[config.mk]
export PLATFORM = asap7
export DESIGN_NAME = reflex_round_sequencer
export DESIGN_NICKNAME = d
export VERILOG_FILES = /design/src/rtl/reflex_round_sequencer.sv
export SDC_FILE = /design/constraint.sdc
export NUM_CORES = 1
export LEC_CHECK = 0
export ABC_CLOCK_PERIOD_IN_PS = 640
export BUFFER_PORTS_ARGS = -buffer_cell BUFx2_ASAP7_75t_R
export CORE_MARGIN = 1.5
export CORE_UTILIZATION = 40
export CORNER = TC
export DETAILED_ROUTE_END_ITERATION = 6
export PLACE_DENSITY_LB_ADDON = 0.25
export SLEW_MARGIN = 0
export SYNTH_ARGS = -nofsm -noshare
export SYNTH_HDL_FRONTEND = slang
export SYNTH_SLANG_ARGS = --single-unit
[constraint.sdc]
# times in ps, capacitances in fF
create_clock -name clock -period 640 [get_ports clock]
set_input_delay 160 -clock clock [delete_from_list [all_inputs] [get_ports clock]]
set_output_delay 160 -clock clock [all_outputs]
set_load 10 [all_outputs]
[src/rtl/reflex_round_sequencer.sv]
// reflex_round_sequencer: multi-round game controller for the reflex game.
// Sequences LOAD -> PLAY -> RESULT -> GAP per round, keeps score and
// measures reaction time. Optional macro REFLEX_BEST_TIME_EN adds tracking
// of the best reaction time per game; without it best_time is all-ones.

module reflex_round_sequencer #(
    parameter int NUM_ROUNDS    = 4,
    parameter int PLAY_CYCLES   = 199,
    parameter int RESULT_CYCLES = 10,
    parameter int GAP_CYCLES    = 4,
    parameter int TIME_W        = 8,
    localparam int ROUND_W      = (NUM_ROUNDS > 1) ? $clog2(NUM_ROUNDS) : 1,
    localparam int SCORE_W      = $clog2(NUM_ROUNDS + 1)
) (
    input  logic               clock,
    input  logic               reset,
    input  logic               start,
    input  logic [7:0]         code,
    input  logic               match,
    output logic               lfsr_en,
    output logic               code_load,
    output logic               play_active,
    output logic [ROUND_W-1:0] round_idx,
    output logic [SCORE_W-1:0] score,
    output logic [TIME_W-1:0]  reaction_time,
    output logic [TIME_W-1:0]  best_time,
    output logic               correct_light,
    output logic               incorrect_light,
    output logic               game_over
);

    typedef enum logic [2:0] {
        S_IDLE,
        S_LOAD,
        S_PLAY,
        S_RESULT,
        S_GAP,
        S_DONE
    } state_t;

    state_t             state_q, state_d;
    logic [TIME_W-1:0]  timer_q, timer_d;
    logic [ROUND_W-1:0] round_q, round_d;
    logic [SCORE_W-1:0] score_q, score_d;
    logic [TIME_W-1:0]  react_q, react_d;
    logic               start_q, start_d;

    logic               start_edge;
    logic               last_hit;
    logic               game_start;
    logic               round_hit;

    assign start_edge = start & ~start_q;
    // A correct round stores a timer value below PLAY_CYCLES, which can never
    // be all-ones, so the stored reaction time doubles as the hit/miss flag.
    assign last_hit   = (react_q != '1);

    assign round_idx     = round_q;
    assign score         = score_q;
    assign reaction_time = react_q;

    // Next-state, datapath updates and Moore output decode.
    always_comb begin
        // NOTE: every signal written here gets a default first so no path
        // leaves one unassigned, which would otherwise infer a latch.
        state_d         = state_q;
        round_d         = round_q;
        score_d         = score_q;
        react_d         = react_q;
        start_d         = start;
        game_start      = 1'b0;
        round_hit       = 1'b0;
        lfsr_en         = 1'b1;
        code_load       = 1'b0;
        play_active     = 1'b0;
        correct_light   = 1'b0;
        incorrect_light = 1'b0;
        game_over       = 1'b0;

        case (state_q)
            S_IDLE: begin
                if (start_edge) game_start = 1'b1;
            end
            S_LOAD: begin
                // A zero code is unusable: keep stepping the LFSR and retry.
                if (code != 8'h00) begin
                    code_load = 1'b1;
                    lfsr_en   = 1'b0;
                    state_d   = S_PLAY;
                end
            end
            S_PLAY: begin
                lfsr_en     = 1'b0;
                play_active = 1'b1;
                // The player's lights lag code_load by one cycle, so a match
                // seen at timer 0 reflects the previous code and is ignored.
                if (match && (timer_q != '0)) begin
                    round_hit = 1'b1;
                    score_d   = score_q + SCORE_W'(1);
                    react_d   = timer_q;
                    state_d   = S_RESULT;
                end else if (timer_q == TIME_W'(PLAY_CYCLES - 1)) begin
                    react_d = '1;
                    state_d = S_RESULT;
                end
            end
            S_RESULT: begin
                correct_light   = last_hit;
                incorrect_light = ~last_hit;
                if (timer_q == TIME_W'(RESULT_CYCLES - 1)) begin
                    if (round_q == ROUND_W'(NUM_ROUNDS - 1)) begin
                        state_d = S_DONE;
                    end else begin
                        round_d = round_q + ROUND_W'(1);
                        state_d = S_GAP;
                    end
                end
            end
            S_GAP: begin
                if (timer_q == TIME_W'(GAP_CYCLES - 1)) state_d = S_LOAD;
            end
            S_DONE: begin
                game_over = 1'b1;
                if (start_edge) game_start = 1'b1;
            end
            default: state_d = S_IDLE;
        endcase

        if (game_start) begin
            state_d = S_LOAD;
            round_d = '0;
            score_d = '0;
        end

        // The phase timer restarts on every state change and idles at zero.
        if ((state_d != state_q) || (state_q == S_IDLE) || (state_q == S_DONE)) begin
            timer_d = '0;
        end else begin
            timer_d = timer_q + TIME_W'(1);
        end
    end

    // State and datapath registers with synchronous reset.
    always_ff @(posedge clock) begin
        // NOTE: sequential state uses non-blocking assignments so every
        // register samples the pre-edge values regardless of statement order.
        if (reset) begin
            state_q <= S_IDLE;
            timer_q <= '0;
            round_q <= '0;
            score_q <= '0;
            react_q <= '1;
            start_q <= 1'b1;
        end else begin
            state_q <= state_d;
            timer_q <= timer_d;
            round_q <= round_d;
            score_q <= score_d;
            react_q <= react_d;
            start_q <= start_d;
        end
    end

`ifdef REFLEX_BEST_TIME_EN
    logic [TIME_W-1:0] best_q, best_d;

    // Best time: cleared at game start, lowered on each faster correct round.
    always_comb begin
        best_d = best_q;
        if (game_start) begin
            best_d = '1;
        end else if (round_hit && (timer_q < best_q)) begin
            best_d = timer_q;
        end
    end

    // Best-time register.
    always_ff @(posedge clock) begin
        if (reset) best_q <= '1;
        else       best_q <= best_d;
    end

    assign best_time = best_q;
`else
    assign best_time = '1;
`endif

endmodule

[asap7_excerpts/config.mk]
# Some lines of asap7/config.mk
# A value set with ?= is a default, which the design's own settings replace.
export DONT_USE_CELLS          = *x1p*_ASAP7* *xp*_ASAP7*
export DONT_USE_CELLS          += SDF* ICG*
export MIN_ROUTING_LAYER       ?= M2
export MIN_CLK_ROUTING_LAYER   ?= M4
export MAX_ROUTING_LAYER       ?= M7
[asap7_excerpts/tech.lef]
# Some lines of asap7/lef/asap7_tech_1x_201209.lef
LAYER M2
  TYPE ROUTING ;
  DIRECTION HORIZONTAL ;
  WIDTH 0.018 ;
  PITCH 0.045 0.036 ;
END M2
LAYER M3
  TYPE ROUTING ;
  DIRECTION VERTICAL ;
  PITCH 0.036 ;
  WIDTH 0.018 ;
END M3
LAYER M4
  TYPE ROUTING ;
  DIRECTION HORIZONTAL ;
  PITCH 0.048 ;
  WIDTH 0.024 ;
END M4
LAYER M5
  TYPE ROUTING ;
  DIRECTION VERTICAL ;
  PITCH 0.048 ;
  WIDTH 0.024 ;
END M5
LAYER M6
  TYPE ROUTING ;
  DIRECTION HORIZONTAL ;
  PITCH 0.064 ;
  WIDTH 0.032 ;
END M6
LAYER M7
  TYPE ROUTING ;
  DIRECTION VERTICAL ;
  PITCH 0.064 ;
  WIDTH 0.032 ;
  TYPE ROUTING ;
  DIRECTION VERTICAL ;
END M7
# Some lines of asap7/lef/asap7sc7p5t_28_R_1x_220121a.lef
SITE asap7sc7p5t
  CLASS CORE ;
  SIZE 0.054 BY 0.270 ;
END asap7sc7p5t
[asap7_excerpts/setRC.tcl]
# Some lines of asap7/setRC.tcl
# Resistance in kohm and capacitance in fF, per um of wire. Final timing uses extracted values instead.
set_layer_rc -layer M2 -resistance 4.62311E-02 -capacitance 1.84542E-01
set_layer_rc -layer M3 -resistance 3.63251E-02 -capacitance 1.53955E-01
set_layer_rc -layer M4 -resistance 2.03083E-02 -capacitance 1.89434E-01
set_layer_rc -layer M5 -resistance 1.93005E-02 -capacitance 1.71593E-01
set_layer_rc -layer M6 -resistance 1.18619E-02 -capacitance 1.76146E-01
set_layer_rc -layer M7 -resistance 1.25311E-02 -capacitance 1.47030E-01
set_wire_rc -signal -resistance 3.23151E-02 -capacitance 1.73323E-01
set_wire_rc -clock -resistance 5.13971E-02 -capacitance 1.44549E-01
[asap7_excerpts/cells.lib]
/* An excerpt, not the whole library; the values are those that the flow read. Cells: for some kinds
   of gate, the type with the most total area after synthesis of run 1. It also covers part of the
   worst setup path after synthesis of run 1. Delay tables are given for some arcs of that path.
   Further tables are examples, with their first few index points only. Units and nominal
   conditions, the same in each file, are given once. Other cells, attributes and tables are
   omitted. */
/* asap7/lib/NLDM/asap7sc7p5t_INVBUF_RVT_TT_nldm_220122.lib.gz */
library (asap7sc7p5t_INVBUF_RVT_TT_nldm_211120) {
  delay_model : table_lookup;
  capacitive_load_unit (1,ff);
  leakage_power_unit : "1pW";
  time_unit : "1ps";
  voltage_unit : "1V";
  nom_temperature : 25;
  nom_voltage : 0.7;
  operating_conditions (PVT_0P7V_25C) {
    process : 1;
    temperature : 25;
    voltage : 0.7;
  }
  cell (INVx1_ASAP7_75t_R) {
    area : 0.04374;
    leakage_power () {
      value : 51.1588;
    }
    pin (Y) {
      direction : output;
      function : "!A";
      max_capacitance : 46.08;
    }
    pin (A) {
      direction : input;
      capacitance : 0.619928;
      rise_capacitance : 0.619928;
      fall_capacitance : 0.619647;
    }
  }
}
/* asap7/lib/NLDM/asap7sc7p5t_SEQ_RVT_TT_nldm_220123.lib */
library (asap7sc7p5t_SEQ_RVT_TT_nldm_220123) {
  power_lut_template (passive_power_template_7x1) {
    variable_1 : input_transition_time;
  }
  cell (DFFHQNx1_ASAP7_75t_R) {
    area : 0.2916;
    leakage_power () {
      value : 229.737;
    }
    pin (QN) {
      direction : output;
      function : "IQN";
      max_capacitance : 46.08;
    }
    pin (CLK) {
      direction : input;
      capacitance : 0.474736;
      rise_capacitance : 0.474467;
      fall_capacitance : 0.474736;
      internal_power () {
        when : "(!D * !QN)";
        fall_power (passive_power_template_7x1) {
          index_1 ("5, 10, 20");
          values ( \
            "0.573837, 0.570405, 0.564506" \
          );
        }
      }
    }
    pin (D) {
      direction : input;
      capacitance : 0.558822;
      rise_capacitance : 0.558822;
      fall_capacitance : 0.555706;
    }
    ff (IQN,IQNN) {
      clocked_on : "CLK";
      next_state : "!D";
    }
  }
}
/* asap7/lib/NLDM/asap7sc7p5t_SIMPLE_RVT_TT_nldm_211120.lib.gz */
library (asap7sc7p5t_SIMPLE_RVT_TT_nldm_211120) {
  lu_table_template (delay_template_7x7_x1) {
    variable_1 : input_net_transition;
    variable_2 : total_output_net_capacitance;
  }
  power_lut_template (power_template_7x7_x1) {
    variable_1 : input_transition_time;
    variable_2 : total_output_net_capacitance;
  }
  cell (AND4x1_ASAP7_75t_R) {
    area : 0.10206;
    pin (Y) {
      direction : output;
      function : "(A * B * C * D)";
      max_capacitance : 46.08;
      timing () {
        related_pin : "D";
        timing_sense : positive_unate;
        timing_type : combinational;
        cell_fall (delay_template_7x7_x1) {
          index_1 ("5, 10, 20, 40, 80, 160, 320");
          index_2 ("0.72, 1.44, 2.88, 5.76, 11.52, 23.04, 46.08");
          values ( \
            "15.9667, 18.724, 23.6997, 33.2189, 51.9858, 89.3761, 164.014", \
            "17.7459, 20.509, 25.4792, 35.0057, 53.7801, 91.169, 165.809", \
            "21.4189, 24.1359, 29.1128, 38.6305, 57.4073, 94.7998, 169.442", \
            "27.3522, 30.1761, 35.2053, 44.7367, 63.535, 100.932, 175.578", \
            "35.3536, 38.3396, 43.4464, 53.0912, 71.9501, 109.356, 183.979", \
            "46.1937, 49.467, 54.837, 64.4967, 83.3418, 120.844, 195.547", \
            "60.5173, 64.2591, 70.095, 79.9911, 98.8349, 136.101, 210.823" \
          );
        }
      }
    }
    pin (A) {
      direction : input;
      capacitance : 0.59462;
      rise_capacitance : 0.593463;
      fall_capacitance : 0.59462;
    }
    pin (B) {
      direction : input;
      capacitance : 0.552521;
      rise_capacitance : 0.552521;
      fall_capacitance : 0.541169;
    }
    pin (C) {
      direction : input;
      capacitance : 0.549304;
      rise_capacitance : 0.549304;
      fall_capacitance : 0.53609;
    }
    pin (D) {
      direction : input;
      capacitance : 0.567779;
      rise_capacitance : 0.567779;
      fall_capacitance : 0.554802;
    }
  }
  cell (NOR2x1_ASAP7_75t_R) {
    area : 0.08748;
    pin (Y) {
      direction : output;
      function : "(!A * !B)";
      max_capacitance : 46.08;
      timing () {
        related_pin : "B";
        timing_sense : negative_unate;
        timing_type : combinational;
        cell_rise (delay_template_7x7_x1) {
          index_1 ("5, 10, 20, 40, 80, 160, 320");
          index_2 ("0.72, 1.44, 2.88, 5.76, 11.52, 23.04, 46.08");
          values ( \
            "8.21993, 11.1629, 16.8677, 28.0452, 50.4656, 95.2178, 184.709", \
            "9.71345, 12.7294, 18.3724, 29.6078, 52.0548, 96.8005, 186.4", \
            "12.2779, 15.8252, 21.623, 32.8967, 55.2697, 99.886, 189.438", \
            "15.6756, 20.4139, 27.8606, 39.4473, 61.8779, 106.531, 195.971", \
            "19.9003, 26.358, 36.3008, 51.8688, 75.5422, 120.47, 208.914", \
            "25.2662, 33.8815, 47.4124, 68.0857, 99.8104, 147.629, 237.408", \
            "31.9081, 43.0836, 61.2083, 89.1961, 132.093, 195.567, 292.277" \
          );
        }
      }
    }
    pin (A) {
      direction : input;
      capacitance : 1.00136;
      rise_capacitance : 0.963743;
      fall_capacitance : 1.00136;
    }
    pin (B) {
      direction : input;
      capacitance : 1.01718;
      rise_capacitance : 1.01718;
      fall_capacitance : 1.01471;
    }
  }
  cell (OR3x1_ASAP7_75t_R) {
    area : 0.08748;
    leakage_power () {
      value : 98.7865;
    }
    pin (Y) {
      direction : output;
      function : "(A) + (B) + (C)";
      max_capacitance : 46.08;
      internal_power () {
        related_pin : "C";
        rise_power (power_template_7x7_x1) {
          index_1 ("5, 10");
          index_2 ("0.72, 1.44");
          values ( \
            "0.0965984, 0.10064", \
            "0.0930368, 0.0970033" \
          );
        }
      }
    }
    pin (A) {
      direction : input;
      capacitance : 0.591509;
      rise_capacitance : 0.591509;
      fall_capacitance : 0.589412;
    }
    pin (B) {
      direction : input;
      capacitance : 0.553062;
      rise_capacitance : 0.541743;
      fall_capacitance : 0.553062;
    }
    pin (C) {
      direction : input;
      capacitance : 0.553348;
      rise_capacitance : 0.540973;
      fall_capacitance : 0.553348;
    }
  }
  cell (OR4x1_ASAP7_75t_R) {
    area : 0.10206;
    pin (Y) {
      direction : output;
      function : "(A) + (B) + (C) + (D)";
      max_capacitance : 46.08;
      timing () {
        related_pin : "D";
        timing_sense : positive_unate;
        timing_type : combinational;
        cell_fall (delay_template_7x7_x1) {
          index_1 ("5, 10, 20, 40, 80, 160, 320");
          index_2 ("0.72, 1.44, 2.88, 5.76, 11.52, 23.04, 46.08");
          values ( \
            "36.674, 40.7448, 47.3437, 58.3922, 78.1093, 115.792, 190.54", \
            "37.6846, 41.7428, 48.3407, 59.393, 79.099, 116.809, 191.546", \
            "39.549, 43.6281, 50.2253, 61.2706, 80.98, 118.685, 193.412", \
            "42.9612, 47.0284, 53.5922, 64.6341, 84.3385, 122.039, 196.768", \
            "47.8582, 52.0525, 58.8766, 70.0989, 89.9795, 127.712, 202.461", \
            "54.7942, 59.236, 66.3184, 77.8726, 98.0583, 136.125, 210.858", \
            "65.7483, 70.5089, 78.165, 90.1969, 110.737, 148.931, 224.166" \
          );
        }
      }
    }
    pin (A) {
      direction : input;
      capacitance : 0.596175;
      rise_capacitance : 0.596175;
      fall_capacitance : 0.592498;
    }
    pin (B) {
      direction : input;
      capacitance : 0.551855;
      rise_capacitance : 0.541074;
      fall_capacitance : 0.551855;
    }
    pin (C) {
      direction : input;
      capacitance : 0.547777;
      rise_capacitance : 0.537029;
      fall_capacitance : 0.547777;
    }
    pin (D) {
      direction : input;
      capacitance : 0.567232;
      rise_capacitance : 0.554792;
      fall_capacitance : 0.567232;
    }
  }
}
* Cells and area after synthesis of run 1, for the excerpt's cell types
** Instances and area
- DFFHQNx1 :: number 25, area of all instances 7.290 um2
- OR3x1 :: number 17, area of all instances 1.487 um2
- INVx1 :: number 27, area of all instances 1.181 um2
- OR4x1 :: number 4, area of all instances 0.408 um2
- AND4x1 :: number 3, area of all instances 0.306 um2
- NOR2x1 :: number 3, area of all instances 0.262 um2
- types not in the excerpt (22) :: number 89, area of all instances 8.967 um2
- all cells :: number 168, area of all instances 19.902 um2

* Slew, load and delay along the worst setup path after synthesis of run 1
OpenSTA, ideal clock, no wires.
** Start of the path
- Path kind :: input-to-output
- Arrival at the input port :: 160.0 ps
** Arc by arc
- OR4x1 :: timing arc D to Y, edge in and out fall to fall, slew at the input 0.0 ps, fanout 1, output load 0.51 fF, cell delay 34.4 ps
- OR5x1 :: timing arc E to Y, edge in and out fall to fall, slew at the input 12.5 ps, fanout 3, output load 1.68 fF, cell delay 52.7 ps
- AND4x1 :: timing arc D to Y, edge in and out fall to fall, slew at the input 23.3 ps, fanout 2, output load 11.01 fF, cell delay 56.8 ps
- NOR2x1 :: timing arc B to Y, edge in and out fall to rise, slew at the input 75.9 ps, fanout 2, output load 11.10 fF, cell delay 72.4 ps
** At the end point
- Data arrival time :: 376.4 ps
- Data required time :: 480.0 ps
- Setup slack :: 103.6 ps

==> out/metrics.cfg, run 1 <==
[global_route]
grt_pass1_vias=1365
grt_max_degree=15
grtUsageTotal_pct=4.906
grt_first_pass_wirelength_um=644
overflow=0

[floorplan]
rows=25
fp.dieW_um=10.05
start_util_pct=42.00
die_height_um=10.05
io_pins=39
core_area_um2=47.39
die_area_um2=101.1

[detailed_routing]
wl_per_cell_um=1.612
viasPerCell=6.118
drt_pre_antenna_iters=2
drtIter0Drc=33
dr_wl_m4_um=27
drtAntennaViolNets=0
route.m3.wl_um=175
drt-m2-wl_um=169
drc=0
postRouteWirelength_um=395
via_count=1499

[clocking]
clkSinkCount=25
clk_pin_slew_ps=44
clk_latency_ps=51
hold_buffers=0
cts_buffer_depth=2
cts_root_buf=BUFx2
cts_made_buffers=3
htree_levels=1
postCtsResizedCells=0
cts_setup_buffers=0
tritoncts=done

[finish]
postLayoutCellArea_um2=23.17
layout.nets=208
drive_gt1_share_pct=29.74
syn_to_final_growth_pct=16.41
n_antenna_cell=0
layout_common_cells=BUFx2, INVx1, DFFHQNx1
final_common_cell=BUFx2

[timing]
period_minus_slack_ps=510.8
finalClockSkew_ps=4.153
fin_tns_setup_ps=0
worstMarginPinSlew_ps=103.8
fin_crit_sh_pct=79.81
grt_setup_unrepaired=no
finalMaxSlewViolations=0
max_freq_mhz=1958
max-slew-margin-rel_pct=67.57
finalHoldViolCount=0
setup_viol=0
layout_setup_ws_ps=129.2

[synthesis]
ys_ff_latch=25
ys_types=28
syn_inst=168
synthArstFlopShare_pct=0
synth_flop_cell=DFFHQNx1
yosysWarnings=1
seq_area_frac_synth_pct=36.63
syn_area_um2=19.90
syn_area_per_cell_um2=0.1185

[worst_setup_path]
crit_top_cell=BUFx2
worst_ep_arrival_time_ps=351
path_max_fanout=3
reg2regPathDepth=6
r2r_end=timer_q[2]
r2r-start=timer_q[5]
crit_chain=BUFx2, OR4x1, OR5x1, AND4x1, NOR2x1, BUFx2
rrSetupSlack_ps=286
required_ps=480
slowest_stage=OR5x1
setup.worst_path.end_class=output port
critical_path_class=in -> out
max_stage_delay_ps=54
start_kind=input pin

[pwr]
swShare_pct=31.10
p_per_area_mw_per_mm2=3992
p_sw_uw=28.76
p_int_uw=63.69
pwr-share-clk_pct=27.8
power_leakage_nw=21.85
p_comb_share_pct=19.3
seq_power_share_pct=52.9
power.total_uw=92.48
ir_worst_vdd_uv=887.8

[min_path]
min_path_cells=1
hp-class=reg -> reg
min_to=score[1]
hold_start=score[1]

[run_status]
status=finished clean

[place]
place_congestion=0.4844
dp_hpwl_um=315.2
placed_area_um2=22.74
dpl_worst_slack_ps=128.8
io_buffers=30

[job]
max_cap_violations=0

## sequential cells by signal, summed over array words and instances, names as in the netlist
| register | count |
|---|---|
| round_idx | 2 |
| state_q | 3 |
| timer_q | 8 |
| reaction_time | 8 |
| score | 3 |
| start_q | 1 |
## worst max path at each step
stage                 start  endpoint  slack [ps]  cells after the start
global placement    code[5]   lfsr_en         133                      6
floorplan           code[5]   lfsr_en         104                      4
CTS                 code[5]   lfsr_en         129                      6
detailed placement  code[5]   lfsr_en         129                      6
finish              code[5]   lfsr_en         129                      6
global route        code[5]   lfsr_en         124                      6
## cell families (layout without fill, tap and decap cells)
kind of cell,after synthesis,after routing,share of synthesized area [%]
AO/OA/AOI/OAI,28,28,14.21
XOR/XNOR,6,6,4.835
buffers and inverters,41,61,11.50
flip-flops,25,25,36.63
other,1,8,0.2198
AND/OR/NAND/NOR,67,67,32.60
## critical path, delay by kind of cell
family        cells  cell delay [ps]
buf+inv           2               56
simple gates      4              133
## area by class of cell
type,count,area [µm²]
multi-input combinational,101,10.28
tie,8,0.3499
inverter,27,1.181
fill,241,24.22
timing repair buffer,30,2.187
sequential,25,7.290
clock buffer,4,0.4228
tap,50,1.458
## power groups by stage
stage               Combinational (mW)  Sequential [mW]  Clock, mW
floorplan                       0.0169           0.0502          0
global placement                0.0177           0.0510          0
detailed placement              0.0178           0.0511          0
CTS                             0.0179           0.0490     0.0260
global route                    0.0185           0.0491     0.0274
finish                          0.0178           0.0490     0.0257
## layer usage
metal | global-route usage [%] | vias up | part of all wire [%]
M3 | 8.805 | 93 | 44
M1 | - | 605 | -
M4 | 1.460 | 29 | 6.8
M6 | 0 | 0 | 0
M7 | 0 | - | 0
M5 | 2.099 | 0 | 5.8
M2 | 11.56 | 772 | 43
## Yosys cell counts (4+ instances only)
library cell  number  share of area (%)
AND3x1            12                5.3
AND4x2             5                2.9
AO21x1            13                5.7
AOI21x1            5                2.9
BUFx2             12                4.4
DFFHQNx1          25                 37
INVx1             27                5.9
NAND2x1           11                4.8
OAI21x1            4                2.3
OR2x2              4                1.8
OR3x1             17                7.5
OR4x1              4                2.1
XNOR2x2            5                4.0
## per-stage QoR
stage | hold WS (ps) | utilization, % | instances
final | 66.65 | 48.89 | 245
after global placement | 66.90 | 48.00 | 241
after floorplan | 65.63 | - | 175
after global routing | 69.47 | 48.89 | 245
after CTS | 67.29 | 48.89 | 245
after detailed placement | 68.71 | 48.00 | 241
Power figures use the tool's default switching activity.
==> run 2, diff against run 1 <==
--- a/config.mk
+++ b/config.mk
@@ -5,7 +5,7 @@
 export SDC_FILE = /design/constraint.sdc
 export NUM_CORES = 1
 export LEC_CHECK = 0
-export ABC_CLOCK_PERIOD_IN_PS = 640
+export ABC_CLOCK_PERIOD_IN_PS = 520
 export BUFFER_PORTS_ARGS = -buffer_cell BUFx2_ASAP7_75t_R
 export CORE_MARGIN = 1.5
 export CORE_UTILIZATION = 40
==> constraint.sdc (replaced) <==
# times in ps, capacitances in fF
create_clock -name clock -period 520 [get_ports clock]
set_input_delay 130 -clock clock [delete_from_list [all_inputs] [get_ports clock]]
set_output_delay 130 -clock clock [all_outputs]
set_load 10 [all_outputs]
==> run 2 against run 1 <==
Compared with the run above:
- sequential share of layout area stayed put
- via count increased by 0.13%
- clock skew barely moved
- combinational power grew 23%
- worst hold slack about the same
- largest power group unchanged
- critical path depth decreased by 1
- register-to-register slack lost 120 ps
- clock power increased by 23%
- design area stayed put
- setup slack got worse by 73 ps
==> out/metrics.cfg, run 2 (same netlist as run 1, synthesis figures left out) <==
[detailed_routing]
drtIter0Drc=30  ; -9.1%
wl_per_cell_um=1.620  ; +0.51%
drt_pre_antenna_iters=2  ; unchanged
viasPerCell=6.127  ; +0.13%
route.m3.wl_um=176  ; +0.57%
drtAntennaViolNets=0  ; unchanged
dr_wl_m4_um=27  ; unchanged
via_count=1501  ; +0.13%
drc=0  ; unchanged
postRouteWirelength_um=397  ; +0.51%
routed.top_layer=M5
drt-m2-wl_um=169  ; unchanged

[worst_setup_path]
cp-startpoint=state_q[2]
setup.worst_path.end_class=output port
max_stage_delay_ps=90  ; +36 ps
path_max_fanout=12  ; +9
r2r-start=timer_q[5]
worstSetupPathDepth=5  ; -1
r2r_end=timer_q[2]
crit_chain=INVx1, OR3x1, INVx1, NOR2x1, BUFx2
reg2regPathDepth=6  ; unchanged
rrSetupSlack_ps=166  ; -120 ps
endpoint=lfsr_en
worst-path-buf-inv=3  ; +1
path_delay_family=buffers and inverters
crit_top_cell=INVx1
worst_ep_arrival_time_ps=334  ; -17 ps
critical_path_class=reg -> out
slowest_stage=DFFHQNx1
required_ps=390  ; -90 ps
start_kind=flip-flop

[timing]
fin_hold_ws_ps=66.67  ; +0.01410 ps
finalMaxSlewViolations=0  ; unchanged
finalHoldViolCount=0  ; unchanged
worstMarginPinSlew_ps=103.8  ; +0.009613 ps
setup_viol=0  ; unchanged
grt_setup_unrepaired=no
fin_crit_sh_pct=89.28
layout_setup_ws_ps=55.76  ; -73.46 ps
max_freq_mhz=2154
period_minus_slack_ps=464.2
finalClockSkew_ps=4.150  ; -0.002990 ps
fin_tns_setup_ps=0  ; unchanged
max-slew-margin-rel_pct=67.57  ; about the same

[place]
place_congestion=0.4844  ; unchanged
io_buffers=30  ; unchanged
dpl_worst_slack_ps=68.76  ; -60.00 ps
placed_area_um2=22.74  ; unchanged
dp_hpwl_um=315.2  ; unchanged

[global_route]
grt_max_degree=15  ; unchanged
overflow=0  ; unchanged
grt_first_pass_wirelength_um=644  ; unchanged
grt_pass1_vias=1365  ; unchanged
grtUsageTotal_pct=4.899  ; -0.0071 points

[pwr]
ir_worst_vdd_uv=1093  ; +23%
power.total_uw=113.9  ; +23%
p_per_area_mw_per_mm2=4916  ; +23%
power_leakage_nw=21.85  ; unchanged

[clocking]
cts_root_buf=BUFx2
clkSinkCount=25  ; unchanged
clk_latency_ps=50  ; about the same
clk_pin_slew_ps=44  ; about the same
cts_setup_buffers=0  ; unchanged
cts_buffer_depth=2  ; unchanged
tritoncts=done
htree_levels=1  ; unchanged
cts_made_buffers=3  ; unchanged
postCtsResizedCells=0  ; unchanged
hold_buffers=0  ; unchanged

[job]
max_cap_violations=0  ; unchanged

[finish]
layout_common_cells=BUFx2, INVx1, DFFHQNx1
syn_to_final_growth_pct=16.41  ; unchanged
n_antenna_cell=0  ; unchanged
drive_gt1_share_pct=29.74  ; unchanged
postLayoutCellArea_um2=23.17  ; unchanged
final_common_cell=BUFx2
layout.nets=208  ; unchanged

[floorplan]
fp.dieW_um=10.05  ; unchanged
core_area_um2=47.39  ; unchanged
die_area_um2=101.1  ; unchanged
start_util_pct=42.00  ; unchanged
rows=25  ; unchanged
die_height_um=10.05  ; unchanged
io_pins=39  ; unchanged

[run_status]
status=finished clean

[min_path]
hp-class=reg -> reg

[run 2: area by class of cell]
cell class	instances	area (µm²)
fillers	241	24.22
multi-input cells	101	10.28
flip-flops and latches	25	7.290
repair buffers	30	2.187
well taps	50	1.458
inverters	27	1.181
clock buffers	4	0.4228
tie cells	8	0.3499
[run 2: power by group]
group          total (mW)  switching [mW]  internal (mW)
logic              0.0219          0.0156        0.00633
registers          0.0603         0.00225         0.0580
clock network      0.0317          0.0177         0.0141
[run 2: how the worst min path moves through the flow]
stage | startpoint | to | slack, ps | cells after the start
after floorplan | score[1] | score[1] | 66 | 1
after global placement | score[1] | score[1] | 67 | 1
after detailed placement | score[1] | score[1] | 69 | 1
after CTS | score[1] | score[1] | 67 | 1
after global routing | score[1] | score[1] | 69 | 1
final | score[1] | score[1] | 67 | 1
[run 2: through the flow]
step	std cells	util, %
after detailed placement	241	48.00
after floorplan	175	-
after global placement	241	48.00
final	245	48.89
after CTS	245	48.89
after global routing	245	48.89
[run 2: per-layer routing]
layer  up-vias  track usage (%)
M1         605                -
M2         771            11.56
M3          96            8.774
M4          29            1.460
M5           0            2.099
M6           0                0
M7           -                0
==> run 3, diff against run 2 <==
--- a/config.mk
+++ b/config.mk
@@ -7,6 +7,7 @@
 export LEC_CHECK = 0
 export ABC_CLOCK_PERIOD_IN_PS = 520
 export BUFFER_PORTS_ARGS = -buffer_cell BUFx2_ASAP7_75t_R
+export CORE_ASPECT_RATIO = 1.25
 export CORE_MARGIN = 1.5
 export CORE_UTILIZATION = 40
 export CORNER = TC
==> run 3 against run 2 <==
Compared with the run above:
- setup slack got worse by 3.3 ps
- clock-buffer cell count unchanged
- maximum frequency is 0.72% lower
- worst hold slack gained 0.80 ps
- combinational power barely moved
- first-iteration DRC count is 33% higher
- sequential share of layout area fell by 0.54 points
- critical path type unchanged
- critical endpoint unchanged
==> out/metrics.cfg, run 3 (same netlist as run 1, synthesis figures left out) <==
[global_route]
grtUsageTotal_pct=4.527  ; -0.37 points
grt_max_degree=16  ; +1
grt_first_pass_wirelength_um=616  ; -4.3%
overflow=0  ; unchanged
grt_pass1_vias=1390  ; +1.8%

[finish]
layout.nets=208  ; unchanged
layout_common_cells=BUFx2, INVx1, DFFHQNx1
final_common_cell=BUFx2
syn_to_final_growth_pct=18.46
drive_gt1_share_pct=29.74  ; unchanged
n_antenna_cell=0  ; unchanged

[clocking]
cts_made_buffers=3  ; unchanged
tritoncts=done
clkSinkCount=25  ; unchanged
cts_buffer_depth=2  ; unchanged
postCtsResizedCells=0  ; unchanged
cts_root_buf=BUFx2
cts_setup_buffers=0  ; unchanged
clk_pin_slew_ps=46  ; +2 ps
htree_levels=1  ; unchanged
hold_buffers=0  ; unchanged
clk_latency_ps=51  ; about the same

[timing]
grt_setup_unrepaired=no
fin_crit_sh_pct=89.92  ; +0.64 points
fin_tns_setup_ps=0  ; unchanged
finalHoldViolCount=0  ; unchanged
finalClockSkew_ps=5.682  ; +1.532 ps
period_minus_slack_ps=467.6  ; +3.345 ps
finalMaxSlewViolations=0  ; unchanged
setup_viol=0  ; unchanged
max_freq_mhz=2139  ; -0.72%
layout_setup_ws_ps=52.42  ; -3.345 ps
max-slew-margin-rel_pct=67.51  ; about the same
worstMarginPinSlew_ps=104.0  ; +0.1666 ps

[worst_setup_path]
slowest_stage=DFFHQNx1
max_stage_delay_ps=91  ; about the same
crit_top_cell=INVx1
worst_ep_arrival_time_ps=338  ; +3 ps
critical_path_class=reg -> out
crit_chain=INVx1, OR3x1, INVx1, NOR2x1, BUFx2
required_ps=390  ; about the same
setup.worst_path.end_class=output port
path_max_fanout=12  ; unchanged
start_kind=flip-flop

[detailed_routing]
drc=0  ; unchanged
wl_per_cell_um=1.502  ; -7.3%
via_count=1453  ; -3.2%
postRouteWirelength_um=377  ; -5.0%
drtAntennaViolNets=0  ; unchanged
viasPerCell=5.789  ; -5.5%
drt_pre_antenna_iters=3  ; +1
drtIter0Drc=40  ; +33%

[pwr]
swShare_pct=28.59  ; -2.6 points
power_leakage_nw=22.26  ; +1.9%
ir_worst_vdd_uv=1453  ; +33%
seq_power_share_pct=48.1  ; -4.8 points
p_comb_share_pct=17.5  ; -1.7 points
p_sw_uw=35.78  ; +0.84%
p_per_area_mw_per_mm2=5308  ; +8.0%
p_int_uw=89.34  ; +14%
pwr-share-clk_pct=34.4  ; +6.6 points

[place]
dpl_worst_slack_ps=69.80  ; +1.047 ps
place_congestion=0.4894  ; +1.0%
dp_hpwl_um=306.6  ; -2.7%
io_buffers=30  ; unchanged

[floorplan]
die_area_um2=101.3  ; +0.25%
start_util_pct=42.03  ; about the same
die_height_um=10.89  ; +8.3%
rows=28  ; +12%
fp.dieW_um=9.308  ; -7.4%
core_area_um2=47.36  ; about the same
io_pins=39  ; unchanged

[job]
max_cap_violations=0  ; unchanged

[run_status]
status=finished clean

[min_path]
hp-class=reg -> reg

## run 3: changes by cell type in the layout (fill, tap and decap cells not counted)
cell / change
BUFx10: -1
BUFx24: +1
## run 3: through the flow
| stage | total power [mW] | std cells | util [%] | area (µm²) | hold WS [ps] |
|---|---|---|---|---|---|
| after floorplan | 0.08256 | 175 | - | 20.21 | 65.63 |
| after global placement | 0.08454 | 247 | 48.40 | 22.92 | 66.98 |
| after detailed placement | 0.08473 | 247 | 48.40 | 22.92 | 70.09 |
| after CTS | 0.1255 | 251 | 49.78 | 23.58 | 68.58 |
| after global routing | 0.1282 | 251 | 49.78 | 23.58 | 71.21 |
| final | 0.1251 | 251 | 49.78 | 23.58 | 67.47 |
## run 3: cell type report
cell class                      count  area [µm²]
Timing Repair Buffer               30       2.187
Tap cell                           56       1.633
Sequential cell                    25       7.290
Tie cell                            8      0.3499
Inverter                           27       1.181
Fill cell                         266       23.78
Multi-Input combinational cell    101       10.28
Clock buffer                        4      0.6561
## run 3: critical path: cells and delay by family, from the launching register on
family        cells  cell delay [ps]
buf+inv           3              106
flops             1               91
simple gates      2               86
## run 3: path summary, 6_finish.rpt
kind	startpoint	end	slack [ps]	cells past startpoint
min	score[1]	score[1]	67	1
max reg2reg	timer_q[2]	timer_q[5]	165	6
max	state_q[2]	lfsr_en	52	5
min reg2reg	score[1]	score[1]	67	1
## run 3: power groups by stage
stage                     clock network [mW]  registers [mW]  logic (mW)
final                                 0.0430          0.0602      0.0219
after global routing                  0.0450          0.0604      0.0228
after CTS                             0.0433          0.0602      0.0219
after detailed placement                   0          0.0628      0.0219
after global placement                     0          0.0628      0.0217
after floorplan                            0          0.0618      0.0208
## run 3: routing by layer
| metal | part of all wire [%] | routed length, µm | vias to the layer above | global-route usage (%) |
|---|---|---|---|---|
| M2 | 40 | 150 | 731 | 9.316 |
| M6 | 0 | 0 | 0 | 0 |
| M5 | 6.9 | 26 | 0 | 2.338 |
| M7 | 0 | 0 | - | 0 |
| M1 | - | - | 605 | - |
| M4 | 5.3 | 20 | 32 | 1.359 |
| M3 | 48 | 180 | 85 | 8.999 |
